<file path="src/rtl/spi_trigger_master.sv">
`default_nettype none
// ============================================================================
// spi_trigger_master : byte-wide SPI master driven by read-to-trigger accesses
// Rev 1.0
// ============================================================================

module spi_trigger_master #(
  parameter int AW        = 12,
  parameter int NUM_CS    = 2,
  parameter int DIV_SLOW  = 30,
  parameter int DIV_FAST  = 1,
  parameter int BURST_LEN = 512
) (
  input  logic              CLOCK_50,
  input  logic              RESET,
  input  logic              BUS_SEL,
  input  logic [AW-1:0]     BUS_ADDR,
  input  logic              BUS_OE_N,
  output logic [15:0]       DATA_OUT,
  output logic              DATA_DRIVE,
  output logic              SPI_CLK,
  output logic              SPI_MOSI,
  input  logic              SPI_MISO,
  output logic [NUM_CS-1:0] SPI_CS_N,
  output logic              BUSY,
  output logic              LOCKED
);

  localparam int c_FW      = AW - 8;
  localparam int c_DIV_MAX = (DIV_SLOW > DIV_FAST) ? DIV_SLOW : DIV_FAST;
  localparam int c_DW      = (c_DIV_MAX < 1) ? 1 : $clog2(c_DIV_MAX + 1);

  localparam logic [c_FW-1:0] c_F_SEND   = c_FW'(0);
  localparam logic [c_FW-1:0] c_F_CS     = c_FW'(3);
  localparam logic [c_FW-1:0] c_F_SPEED  = c_FW'(4);
  localparam logic [c_FW-1:0] c_F_LOCK   = c_FW'(5);
  localparam logic [c_FW-1:0] c_F_STATUS = c_FW'(6);
  localparam logic [c_FW-1:0] c_F_BURST  = c_FW'(7);
  localparam logic [c_FW-1:0] c_F_DATA   = c_FW'(8);

  localparam logic [c_DW-1:0] c_DIV_SLOW   = c_DW'(DIV_SLOW);
  localparam logic [c_DW-1:0] c_DIV_FAST   = c_DW'(DIV_FAST);
  localparam logic [9:0]      c_BURST_INIT = 10'(BURST_LEN - 1);
  localparam logic [4:0]      c_STEPS      = 5'd16;

  // OE_N synchroniser; third stage holds the previous synchronised value
  logic oe_s1_q, oe_s2_q, oe_s3_q;

  logic [NUM_CS-1:0] cs_q, cs_d;
  logic              sclk_q, sclk_d;
  logic [7:0]        tx_q, tx_d;
  logic [7:0]        rx_shift_q, rx_shift_d;
  logic [7:0]        rx_data_q, rx_data_d;
  logic [c_DW-1:0]   div_q, div_d;
  logic [4:0]        step_q, step_d;
  logic              high_speed_q, high_speed_d;
  logic              locked_q, locked_d;
  logic              overrun_q, overrun_d;
  logic [9:0]        burst_cnt_q, burst_cnt_d;

  logic [c_FW-1:0]   w_func;
  logic [7:0]        w_pay;
  logic              w_trig;
  logic              w_expire;
  logic              w_done;
  logic              w_free;
  logic [c_DW-1:0]   w_div_reload;
  logic              w_start;
  logic [7:0]        w_start_byte;
  logic [7:0]        w_status_byte;
  logic              w_is_status;
  logic              w_is_data;

  assign w_func       = BUS_ADDR[AW-1:8];
  assign w_pay        = BUS_ADDR[7:0];
  assign w_trig       = oe_s3_q & ~oe_s2_q & BUS_SEL;
  assign w_expire     = (step_q != 5'd0) && (div_q == '0);
  assign w_done       = w_expire && (step_q == 5'd1);
  // The final half-period counts as idle so a trigger can chain the next byte
  assign w_free       = (step_q == 5'd0) || w_done;
  assign w_div_reload = high_speed_q ? c_DIV_FAST : c_DIV_SLOW;

  always_comb begin
    cs_d         = cs_q;
    sclk_d       = sclk_q;
    tx_d         = tx_q;
    rx_shift_d   = rx_shift_q;
    rx_data_d    = rx_data_q;
    div_d        = div_q;
    step_d       = step_q;
    high_speed_d = high_speed_q;
    locked_d     = locked_q;
    overrun_d    = overrun_q;
    burst_cnt_d  = burst_cnt_q;
    w_start      = 1'b0;
    w_start_byte = 8'hFF;

    if (w_expire) begin
      div_d  = w_div_reload;
      step_d = step_q - 5'd1;
      sclk_d = ~sclk_q;
      if (!sclk_q) begin
        rx_shift_d = {rx_shift_q[6:0], SPI_MISO};
      end else begin
        tx_d = {tx_q[6:0], 1'b1};
      end
      if (w_done) begin
        rx_data_d = rx_shift_q;
      end
    end else if (step_q != 5'd0) begin
      div_d = div_q - c_DW'(1);
    end

    if (w_trig) begin
      case (w_func)
        c_F_SEND: begin
          if (w_free && !locked_q) begin
            w_start      = 1'b1;
            w_start_byte = w_pay;
          end
        end
        c_F_CS: begin
          for (int i = 0; i < NUM_CS; i++) begin
            if (w_pay[6:4] == 3'(i)) begin
              cs_d[i] = w_pay[0];
            end
          end
        end
        c_F_SPEED: begin
          if (w_free) high_speed_d = w_pay[0];
        end
        c_F_LOCK: begin
          if (w_free) locked_d = w_pay[0];
        end
        c_F_STATUS: begin
          overrun_d = 1'b0;
        end
        c_F_BURST: begin
          if (w_free && !locked_q) begin
            w_start     = 1'b1;
            burst_cnt_d = c_BURST_INIT;
          end
        end
        c_F_DATA: begin
          if (!w_free) begin
            overrun_d = 1'b1;
          end else if (burst_cnt_q != 10'd0) begin
            w_start     = 1'b1;
            burst_cnt_d = burst_cnt_q - 10'd1;
          end
        end
        default: ;
      endcase
    end

    // A start overrides the engine's closing step of the previous byte
    if (w_start) begin
      tx_d   = w_start_byte;
      step_d = c_STEPS;
      div_d  = w_div_reload;
      sclk_d = 1'b0;
    end
  end

  always_ff @(posedge CLOCK_50) begin
    if (RESET) begin
      oe_s1_q      <= 1'b1;
      oe_s2_q      <= 1'b1;
      oe_s3_q      <= 1'b1;
      cs_q         <= '1;
      sclk_q       <= 1'b0;
      tx_q         <= 8'hFF;
      rx_shift_q   <= 8'hFF;
      rx_data_q    <= 8'hFF;
      div_q        <= '0;
      step_q       <= 5'd0;
      high_speed_q <= 1'b0;
      locked_q     <= 1'b1;
      overrun_q    <= 1'b0;
      burst_cnt_q  <= 10'd0;
    end else begin
      oe_s1_q      <= BUS_OE_N;
      oe_s2_q      <= oe_s1_q;
      oe_s3_q      <= oe_s2_q;
      cs_q         <= cs_d;
      sclk_q       <= sclk_d;
      tx_q         <= tx_d;
      rx_shift_q   <= rx_shift_d;
      rx_data_q    <= rx_data_d;
      div_q        <= div_d;
      step_q       <= step_d;
      high_speed_q <= high_speed_d;
      locked_q     <= locked_d;
      overrun_q    <= overrun_d;
      burst_cnt_q  <= burst_cnt_d;
    end
  end

  assign SPI_CLK  = sclk_q;
  assign SPI_MOSI = tx_q[7];
  assign SPI_CS_N = cs_q;
  assign BUSY     = (step_q != 5'd0);
  assign LOCKED   = locked_q;

  assign w_is_status   = (w_func == c_F_STATUS);
  assign w_is_data     = (w_func == c_F_DATA);
  assign w_status_byte = {4'b0000, overrun_q, (burst_cnt_q != 10'd0), locked_q, BUSY};
  assign DATA_DRIVE    = BUS_SEL & ~BUS_OE_N & (w_is_status | w_is_data);

  always_comb begin
    DATA_OUT = 16'h0000;
    if (DATA_DRIVE) begin
      DATA_OUT = w_is_data ? {rx_data_q, rx_data_q} : {w_status_byte, w_status_byte};
    end
  end

endmodule

`default_nettype wire

</file>
<file path="config.mk">
export PLATFORM = ihp-sg13g2
export DESIGN_NAME = spi_trigger_master
export DESIGN_NICKNAME = d
export VERILOG_FILES = /design/src/rtl/spi_trigger_master.sv
export SDC_FILE = /design/constraint.sdc
export NUM_CORES = 1
export LEC_CHECK = 0
export ABC_AREA = 1
export BUFFER_PORTS_ARGS = -buffer_cell sg13g2_buf_2
export CELL_PAD_IN_SITES_DETAIL_PLACEMENT = 1
export CELL_PAD_IN_SITES_GLOBAL_PLACEMENT = 1
export CORE_MARGIN = 18
export CORE_UTILIZATION = 45
export CTS_CLUSTER_DIAMETER = 150
export DETAILED_ROUTE_END_ITERATION = 8
export GPL_TIMING_DRIVEN = 0
export PLACE_DENSITY_LB_ADDON = 0.1
export SLEW_MARGIN = 20
export SYNTH_ARGS = -nofsm -noshare
export SYNTH_HDL_FRONTEND = slang
export SYNTH_SLANG_ARGS = --single-unit
</file>
<file path="constraint.sdc">
create_clock -name CLOCK_50 -period 1.7 [get_ports CLOCK_50]
set_input_delay 0.085 -clock CLOCK_50 [delete_from_list [all_inputs] [get_ports CLOCK_50]]
set_output_delay 0.085 -clock CLOCK_50 [all_outputs]
set_load 0.01 [all_outputs]
</file>
==> results.toml, run 1 <==
[floorplan]
die_h_um = 144
pin_count = 40
core_mm2 = 0.0114
design.die.area_mm2 = 0.0208
start_util_pct = 46.3
die_x_um = 144
nWellTaps = 0
rows = 28

[final_layout]
fin_area_mm2 = 0.00630
antennaDiodeCount = 0
final_nets = 499
fin_util_pct = 55.4
final_cells = 483
drive_gt1_share_pct = 18.2
area_delta_synth_final_pct = 19.7

[hold_path]
holdCritPathClass = "input port to register"
whs_endpoint = "oe_s1_q"
hold_start = "BUS_OE_N"
worstHoldPathCells = 2

[routing]
metal2_length_mm = 6.18
wire_per_inst_um = 22.4
routed-wl-metal3_mm = 4.30
vias_per_cell = 5.30
dr_total_vias = 2560
metal4_length_um = 348
drtIter0Drc = 140
drc = 0
wirelength_mm = 10.8
firstDrtPassIters = 4
topRoutingLayerUsed = "Metal4"
postRouteAntennaNets = 0

[placement]
place_inst = 463
finalWeightedCongestion = 0.482
numPortBuffers = 38
placed_area_mm2 = 0.00608
hpwl_mm = 8.74

[setup_path]
cpMaxStageDelayCell = "dfrbpq_2"
critPathMaxFanout = 8
cp-start-kind = "register"
crit_buf_inv = 3
critPathKind = "register to register"
critical_path_required_ps = 1800
endpoint_kind = "register"
slowest_delay_ps = 210
cp_top_family = "simple AND/OR/NAND/NOR gates"
crit_path_cell_trace = "nor2_2 > nand3_1 > nor2b_2 > a21oi_2 > nor2_2 > nand2_1 > nand2_1 > nand2_2 > buf_8 > buf_16 > buf_2 > a21oi_2 > a21oi_1 > o21ai_1"
reg2reg_from = "div_q[0]"
r2r-end = "tx_q[6]"
reg2reg_depth = 14
r2r_slack_ps = 150
worstPathArrival_ps = 1650

[sta]
relSlewSlack_pct = 91.0
maxSlewViolCount = 0
skew_ps = 10.0
fmax_ghz = 0.647
setup_viol = 0
fin_crit_ps = 1550
drv_fanout = 0
hold_viol_final = 0
grt_setup_unrepaired = "false"
finalCritPeriodShare_pct = 91.0
tightest_slew_ps = 225

[grt]
grt_max_degree = 9
grtUsageTotal_pct = 7.28
grt_remaining_overflow = 0
grt_pass1_vias = 2736
antenna_found_initial = 0
grt_pass1_wl_mm = 17.6

[synthesis]
ys_ff_latch = 53
yosys.cell_types.count = 27
ys_top_cells_by_area = "dfrbpq_1 49%, a21oi_1 11%, o21ai_1 7.2%, inv_1 5.4%, nand2_1 4.4%"
synthFlopType = "dfrbpq_1"
yosysWarnings = 1
avgSynthCellArea_um2 = 14.6
syn_inst = 360
synth_compound_area_share_pct = 22.5
syn_area_mm2 = 0.00527
ys_top_cells_by_count = "65 x a21oi_1, 53 x dfrbpq_1, 52 x inv_1"
yosys.area_share.simple_pct = 16.5
muxShareOfSynthArea_pct = 0
synth_largest_area_cell = "dfrbpq_1"
ys_seq_area_share_pct = 49.3
synth.most_common_cell = "a21oi_1"
yosys.area.top_type_share_pct = 49.3
synth_comb_area_leader = "compound AO/OA/AOI/OAI gates"
synthXorXnorAreaFrac_pct = 0.827

[clocking]
clockBufferDepth = 2
numCtsBuffers = 9
cts_tree = "done"
clk_latency_ps = 240
path_clk_slew_ps = 50
h-tree-depth = 3
cts_sinks = 53
cts_root_buf = "buf_4"

[flow_run]
maxCapViolations = 0

[run_status]
status = "complete, no violations"

[pwr]
power_w = 0.00311
ir_drop_uv = 6280
powerDensity_mw_per_mm2 = 493
power_leakage_nw = 299
==> cell type report <==
cell class	count	area, um2
Fill cell	817	5080
Sequential cell	53	2600
Multi-Input combinational cell	227	2100
Timing Repair Buffer	59	510
Tie cell	53	385
Inverter	58	327
Buffer	21	236
Clock buffer	9	131
Clock inverter	3	16.3
==> worst max path at each step <==
stage                         from           end  slack (ps)  cells past startpoint
CTS                      step_q[3]      div_q[1]          20                     14
finish                    div_q[0]       tx_q[6]         150                     14
detailed placement  burst_cnt_q[0]       tx_q[6]         -40                     13
global placement    burst_cnt_q[0]       tx_q[6]         210                     12
floorplan                step_q[3]       tx_q[6]         460                     13
global route              div_q[1]  rx_data_q[1]           5                     11
==> through the flow <==
stage,hold slack (ps),setup WS (ps),TNS [ps]
after detailed placement,267,-35.9,-99.2
after global routing,13.8,5.27,0
after CTS,22.8,16.0,0
after floorplan,182,463,0
after global placement,254,213,0
final,26.0,153,0
==> per-layer routing <==
metal | track usage (%) | up-vias
Metal5 | 0 | -
Metal4 | 0 | 0
Metal3 | 10.3 | 32
Metal2 | 20.1 | 1115
Metal1 | - | 1413
==> cells in the final DEF (no fill, tap or decap) <==
cell type  synthesis  routed
a21o_1             9       9
a21oi_1           65      65
a21oi_2            6       6
a221oi_1           1       1
and2_1             1       1
and3_1             2       2
buf_1             14      31
buf_16             1       1
buf_2              3      44
buf_4              1      11
buf_8              2       2
dfrbpq_1          53      51
dfrbpq_2           0       2
inv_1             52      55
inv_2              6       6
nand2_1           32      32
nand2_2            6       6
nand2b_1           4       4
nand3_1           12      12
nand4_1            3       3
nor2_1            19      19
nor2_2             8       8
nor2b_1            3       3
nor2b_2            2       2
nor3_1             9       9
o21ai_1           42      42
tiehi              1      53
xnor2_1            3       3
==> registers in the layout, indices dropped and copies added (netlist names) <==
register	cells
rx_data_q	8
SPI_CS_N	2
oe_s2_q	1
step_q	5
burst_cnt_q	10
overrun_q	1
tx_q	8
SPI_CLK	1
rx_shift_q	8
div_q	5
oe_s1_q	1
LOCKED	1
high_speed_q	1
oe_s3_q	1
==> power by group <==
part           switching (W)  total, W  internal (W)
Sequential         0.0000620   0.00188       0.00182
Clock               0.000282  0.000483      0.000201
Combinational       0.000478  0.000749      0.000271
Total               0.000822   0.00311       0.00229
==> timing repair <==
| item | CTS | global route |
|---|---|---|
| cloned | 0 | 0 |
| hold buffers | 0 | 0 |
| pin swaps | 1 | 2 |
| gates resized for setup | 0 | 7 |
| hold endpoints to repair | 0 | 0 |
| setup buffers | 1 | 7 |
| setup endpoints to repair | 12 | 20 |
==> logic make-up after synthesis <==
family          after synthesis
compound gates              123
simple gates                101
xor+xnor                      3
buf+inv                      79
flops                        53
other cells                   1
Note: power is estimated with default switching activity, not from simulation.
==> run 2: changes to the inputs <==
--- a/config.mk
+++ b/config.mk
@@ -10,7 +10,7 @@
 export CELL_PAD_IN_SITES_DETAIL_PLACEMENT = 1
 export CELL_PAD_IN_SITES_GLOBAL_PLACEMENT = 1
 export CORE_MARGIN = 18
-export CORE_UTILIZATION = 45
+export CORE_UTILIZATION = 40
 export CTS_CLUSTER_DIAMETER = 150
 export DETAILED_ROUTE_END_ITERATION = 8
 export GPL_TIMING_DRIVEN = 0
==> results.toml, run 2 (synthesis results as in run 1) <==
[pwr]
power_leakage_nw = 385
ir_drop_uv = 3980
powerDensity_mw_per_mm2 = 494

[clocking]
cts_tree = "done"
path_clk_slew_ps = 60
numCtsBuffers = 9
clk_latency_ps = 230
cts_sinks = 53
clockBufferDepth = 2
h-tree-depth = 3
cts_root_buf = "buf_4"

[routing]
postRouteAntennaNets = 0
drc = 0
routed-wl-metal3_mm = 4.52
firstDrtPassIters = 4
wire_per_inst_um = 22.0
vias_per_cell = 5.21
metal4_length_um = 74
drtIter0Drc = 132
wirelength_mm = 10.9
metal2_length_mm = 6.29
dr_total_vias = 2581

[run_status]
status = "complete, no violations"

[flow_run]
maxCapViolations = 0

[final_layout]
register_area_mm2 = 0.00260
layout_commonest_cell = "a21oi_1"
drive_gt1_share_pct = 18.8
nFillCells = 961
layout_common_cells = "65 x a21oi_1, 55 x inv_1, 53 x tiehi"
regMostFlops = "burst_cnt_q"
largest_reg_flops = 10
antennaDiodeCount = 0
fin_util_pct = 49.7
final_cells = 495
area_delta_synth_final_pct = 22.3
final_nets = 511
multiInputGateArea_mm2 = 0.00210
fin_area_mm2 = 0.00644

[floorplan]
nWellTaps = 0
pin_count = 40
die_x_um = 151
die_h_um = 151
core_mm2 = 0.0130
rows = 30
design.die.area_mm2 = 0.0227
start_util_pct = 40.6

[sta]
drv_fanout = 0
relSlewSlack_pct = 91.9
hold_viol_final = 0
fmax_ghz = 0.642
maxSlewViolCount = 0
skew_ps = 6.17
tightest_slew_ps = 204
finalCritPeriodShare_pct = 91.6
fin_crit_ps = 1560
setup_viol = 0

[setup_path]
critPathMaxFanout = 8
endpoint_kind = "register"
worstPathArrival_ps = 1670
critical_path_required_ps = 1810
critPathKind = "register to register"
cp-start-kind = "register"

[placement]
numPortBuffers = 38
finalWeightedCongestion = 0.477
place_inst = 463
hpwl_mm = 8.59
placed_area_mm2 = 0.00608

[grt]
grt_pass1_wl_mm = 17.8
grtUsageTotal_pct = 6.94
grt_pass1_vias = 2820
antenna_found_initial = 0
grt_remaining_overflow = 0
grt_max_degree = 9

[hold_path]
holdCritPathClass = "input port to register"
[run 2: timing repair]
action / 4_1_cts / 5_1_grt
hold endpoints to repair: 1 / 0
setup buffers: 5 / 14
hold buffers: 1 / 0
pin swaps: 2 / 8
endpoints found under the setup margin: 15 / 27
resized for setup: 7 / 9
[run 2: layout make-up]
cell class	count	share of cell area [%]
tie cells	53	5.97
repair buffers	71	9.86
plain buffers	21	3.66
flip-flops and latches	53	40.4
inverters	58	5.13
multi-input cells	227	32.7
clock buffers	9	2.03
clock inverters	3	0.254
[run 2: metal layers]
| metal | vias up | GRT usage, % | share of wire [%] |
|---|---|---|---|
| Metal1 | 1433 | - | - |
| Metal2 | 1132 | 18.1 | 58 |
| Metal5 | - | 0 | 0 |
| Metal4 | 0 | 0 | 0.68 |
| Metal3 | 16 | 10.5 | 42 |
[run 2: report_power, final]
part           switching (W)  internal [W]  total [W]
clock               0.000284      0.000201   0.000486
combinational       0.000506      0.000311   0.000818
sequential         0.0000620       0.00182    0.00188
[run 2: critical path: stages (launching register included)]
cell and delay (ps):
dfrbpq_1 190, inv_1 70, nand3_1 130, nor2b_2 100, a21oi_2 110, nor2_2 90
nand2_1 80, nand2_1 60, nand2_2 70, buf_8 90, buf_8 80, buf_16 80
buf_4 90, a21oi_2 60, a21oi_1 40, o21ai_1 100
[run 2: final timing paths]
check | start | end | slack (ps) | cells past startpoint
hold / removal | BUS_ADDR[4] | SPI_CS_N[1] | 40 | 3
hold reg to reg | oe_s1_q | oe_s2_q | 280 | 1
setup reg to reg | div_q[2] | tx_q[6] | 140 | 15
setup / recovery | div_q[2] | tx_q[6] | 140 | 15
[run 2: metrics by stage]
step                hold slack (ps)  setup slack, ps  setup TNS, ps  total power, W
floorplan                       182              463              0         0.00241
global placement                258              183              0         0.00258
detailed placement              257             -286          -2510         0.00262
CTS                            35.5             3.23              0         0.00315
global route                   48.0            -63.4          -63.4         0.00339
finish                         44.1              143              0         0.00318
==> run 3: changes to the inputs <==
--- a/config.mk
+++ b/config.mk
@@ -9,6 +9,7 @@
 export BUFFER_PORTS_ARGS = -buffer_cell sg13g2_buf_2
 export CELL_PAD_IN_SITES_DETAIL_PLACEMENT = 1
 export CELL_PAD_IN_SITES_GLOBAL_PLACEMENT = 1
+export CORE_ASPECT_RATIO = 1.2
 export CORE_MARGIN = 18
 export CORE_UTILIZATION = 40
 export CTS_CLUSTER_DIAMETER = 150
==> results.toml, run 3 (synthesis results as in run 1) <==
[run_status]
status = "complete, no violations"

[sta]
skew_ps = 7.63
fin_tns_setup_ps = 0
hold_viol_final = 0
relSlewSlack_pct = 91.3
drv_fanout = 0
finalCritPeriodShare_pct = 91.9
fin_crit_ps = 1560
fmax_ghz = 0.640
setup_viol = 0
tightest_slew_ps = 218
maxSlewViolCount = 0
whs_ps = 59.1

[routing]
drc = 0
dr_total_vias = 2609
routed-wl-metal3_mm = 4.44
firstDrtPassIters = 5
metal4_length_um = 228
drtIter0Drc = 143
wirelength_mm = 11.0
wire_per_inst_um = 22.5
vias_per_cell = 5.32
postRouteAntennaNets = 0
metal2_length_mm = 6.35

[final_layout]
area_delta_synth_final_pct = 20.8
fin_util_pct = 48.9
layout_commonest_cell = "a21oi_1"
layout_common_cells = "65 x a21oi_1, 55 x inv_1, 53 x dfrbpq_1, 53 x tiehi, 46 x buf_2"
drive_gt1_share_pct = 18.0
antennaDiodeCount = 0
register_area_mm2 = 0.00260
multiInputGateArea_mm2 = 0.00210
largest_reg_flops = 10
regMostFlops = "burst_cnt_q"
final_cells = 490
final_nets = 506
nFillCells = 956
fin_area_mm2 = 0.00636

[clocking]
cts_sinks = 53
clockBufferDepth = 2
cts_root_buf = "buf_4"
h-tree-depth = 3
numCtsBuffers = 9
clk_latency_ps = 240
path_clk_slew_ps = 50
cts_tree = "done"

[floorplan]
nWellTaps = 0
start_util_pct = 40.5
die_h_um = 162
die_x_um = 141
pin_count = 40
core_mm2 = 0.0130
design.die.area_mm2 = 0.0228
rows = 33

[flow_run]
maxCapViolations = 0

[setup_path]
slowest_delay_ps = 210
worstPathArrival_ps = 1680
cp-start-kind = "register"
critPathMaxFanout = 8
critPathKind = "register to register"
cp_top_family = "simple AND/OR/NAND/NOR gates"
crit_buf_inv = 3
crit_path_cell_trace = "nor2_2 > nand3_1 > nor2b_2 > a21oi_2 > nor2b_2 > o21ai_1 > nand2_1 > nand2_2 > buf_8 > buf_2 > nand2_2 > buf_1 > o21ai_1 > a21oi_1"
endpoint_kind = "register"
cpMaxStageDelayCell = "dfrbpq_1"
critical_path_required_ps = 1820
r2r_slack_ps = 140

[pwr]
p_comb_share_pct = 25.0
p_clk_share_pct = 15.6
power_leakage_nw = 394
ir_drop_uv = 3270
seqPwrFrac_pct = 59.4
p_int_w = 0.00231
switching_share_pct = 26.9
p_sw_w = 0.000848
powerDensity_mw_per_mm2 = 496

[grt]
grt_max_degree = 9
grt_remaining_overflow = 0
antenna_found_initial = 0
grt_pass1_wl_mm = 17.8
grtUsageTotal_pct = 6.99
grt_pass1_vias = 2739

[placement]
hpwl_mm = 8.74
numPortBuffers = 38
finalWeightedCongestion = 0.493
placed_area_mm2 = 0.00608
place_inst = 463

[hold_path]
holdCritPathClass = "input port to register"
[run 3: layer usage]
layer / up-vias / share of wire [%] / GRT usage, %
Metal1: 1423 / - / -
Metal2: 1149 / 58 / 19.1
Metal3: 37 / 40 / 9.96
Metal4: 0 / 2.1 / 0
Metal5: - / 0 / 0
[run 3: metrics by stage]
step           worst slack, ps  power (W)
6_report                   138    0.00315
5_1_grt                  -33.8    0.00335
4_1_cts                   28.3    0.00313
3_5_place_dp             -19.7    0.00262
3_3_place_gp               193    0.00258
2_1_floorplan              463    0.00241
[run 3: final timing paths]
kind | startpoint | to | cells after the start
setup / recovery | div_q[0] | div_q[1] | 14
hold / removal | SPI_MISO | rx_shift_q[0] | 3
setup reg to reg | div_q[0] | div_q[1] | 14
hold reg to reg | oe_s2_q | oe_s3_q | 2
[run 3: worst register-to-register path, stage delays in order (launching register included)]
cell      delay (ps)
dfrbpq_1         210
nor2_2            90
nand3_1          130
nor2b_2           80
a21oi_2          110
nor2b_2          110
o21ai_1           70
nand2_1           50
nand2_2           70
buf_8            100
buf_2            120
nand2_2           80
buf_1             80
o21ai_1           60
a21oi_1           70
[run 3: power groups by stage]
| stage | clock (W) | combinational (W) | sequential, W |
|---|---|---|---|
| floorplan | 0 | 0.000524 | 0.00188 |
| CTS | 0.000518 | 0.000738 | 0.00188 |
| global placement | 0 | 0.000683 | 0.00190 |
| detailed placement | 0 | 0.000720 | 0.00190 |
| global route | 0.000564 | 0.000898 | 0.00189 |
| finish | 0.000491 | 0.000788 | 0.00187 |
[run 3: area by class of cell]
type                       count  share of cell area (%)
timing repair buffer          66                    8.90
sequential                    53                    40.8
tie                           53                    6.05
multi-input combinational    227                    33.1
clock inverter                 3                   0.257
inverter                      58                    5.14
buffer                        21                    3.71
clock buffer                   9                    2.05
[run 3: timing repair]
item / in CTS / in global routing
setup buffers: 2 / 12
pin swaps: 2 / 3
resized for setup: 0 / 6
endpoints found under the hold margin: 1 / 0
hold buffers: 1 / 0
endpoints found under the setup margin: 15 / 26
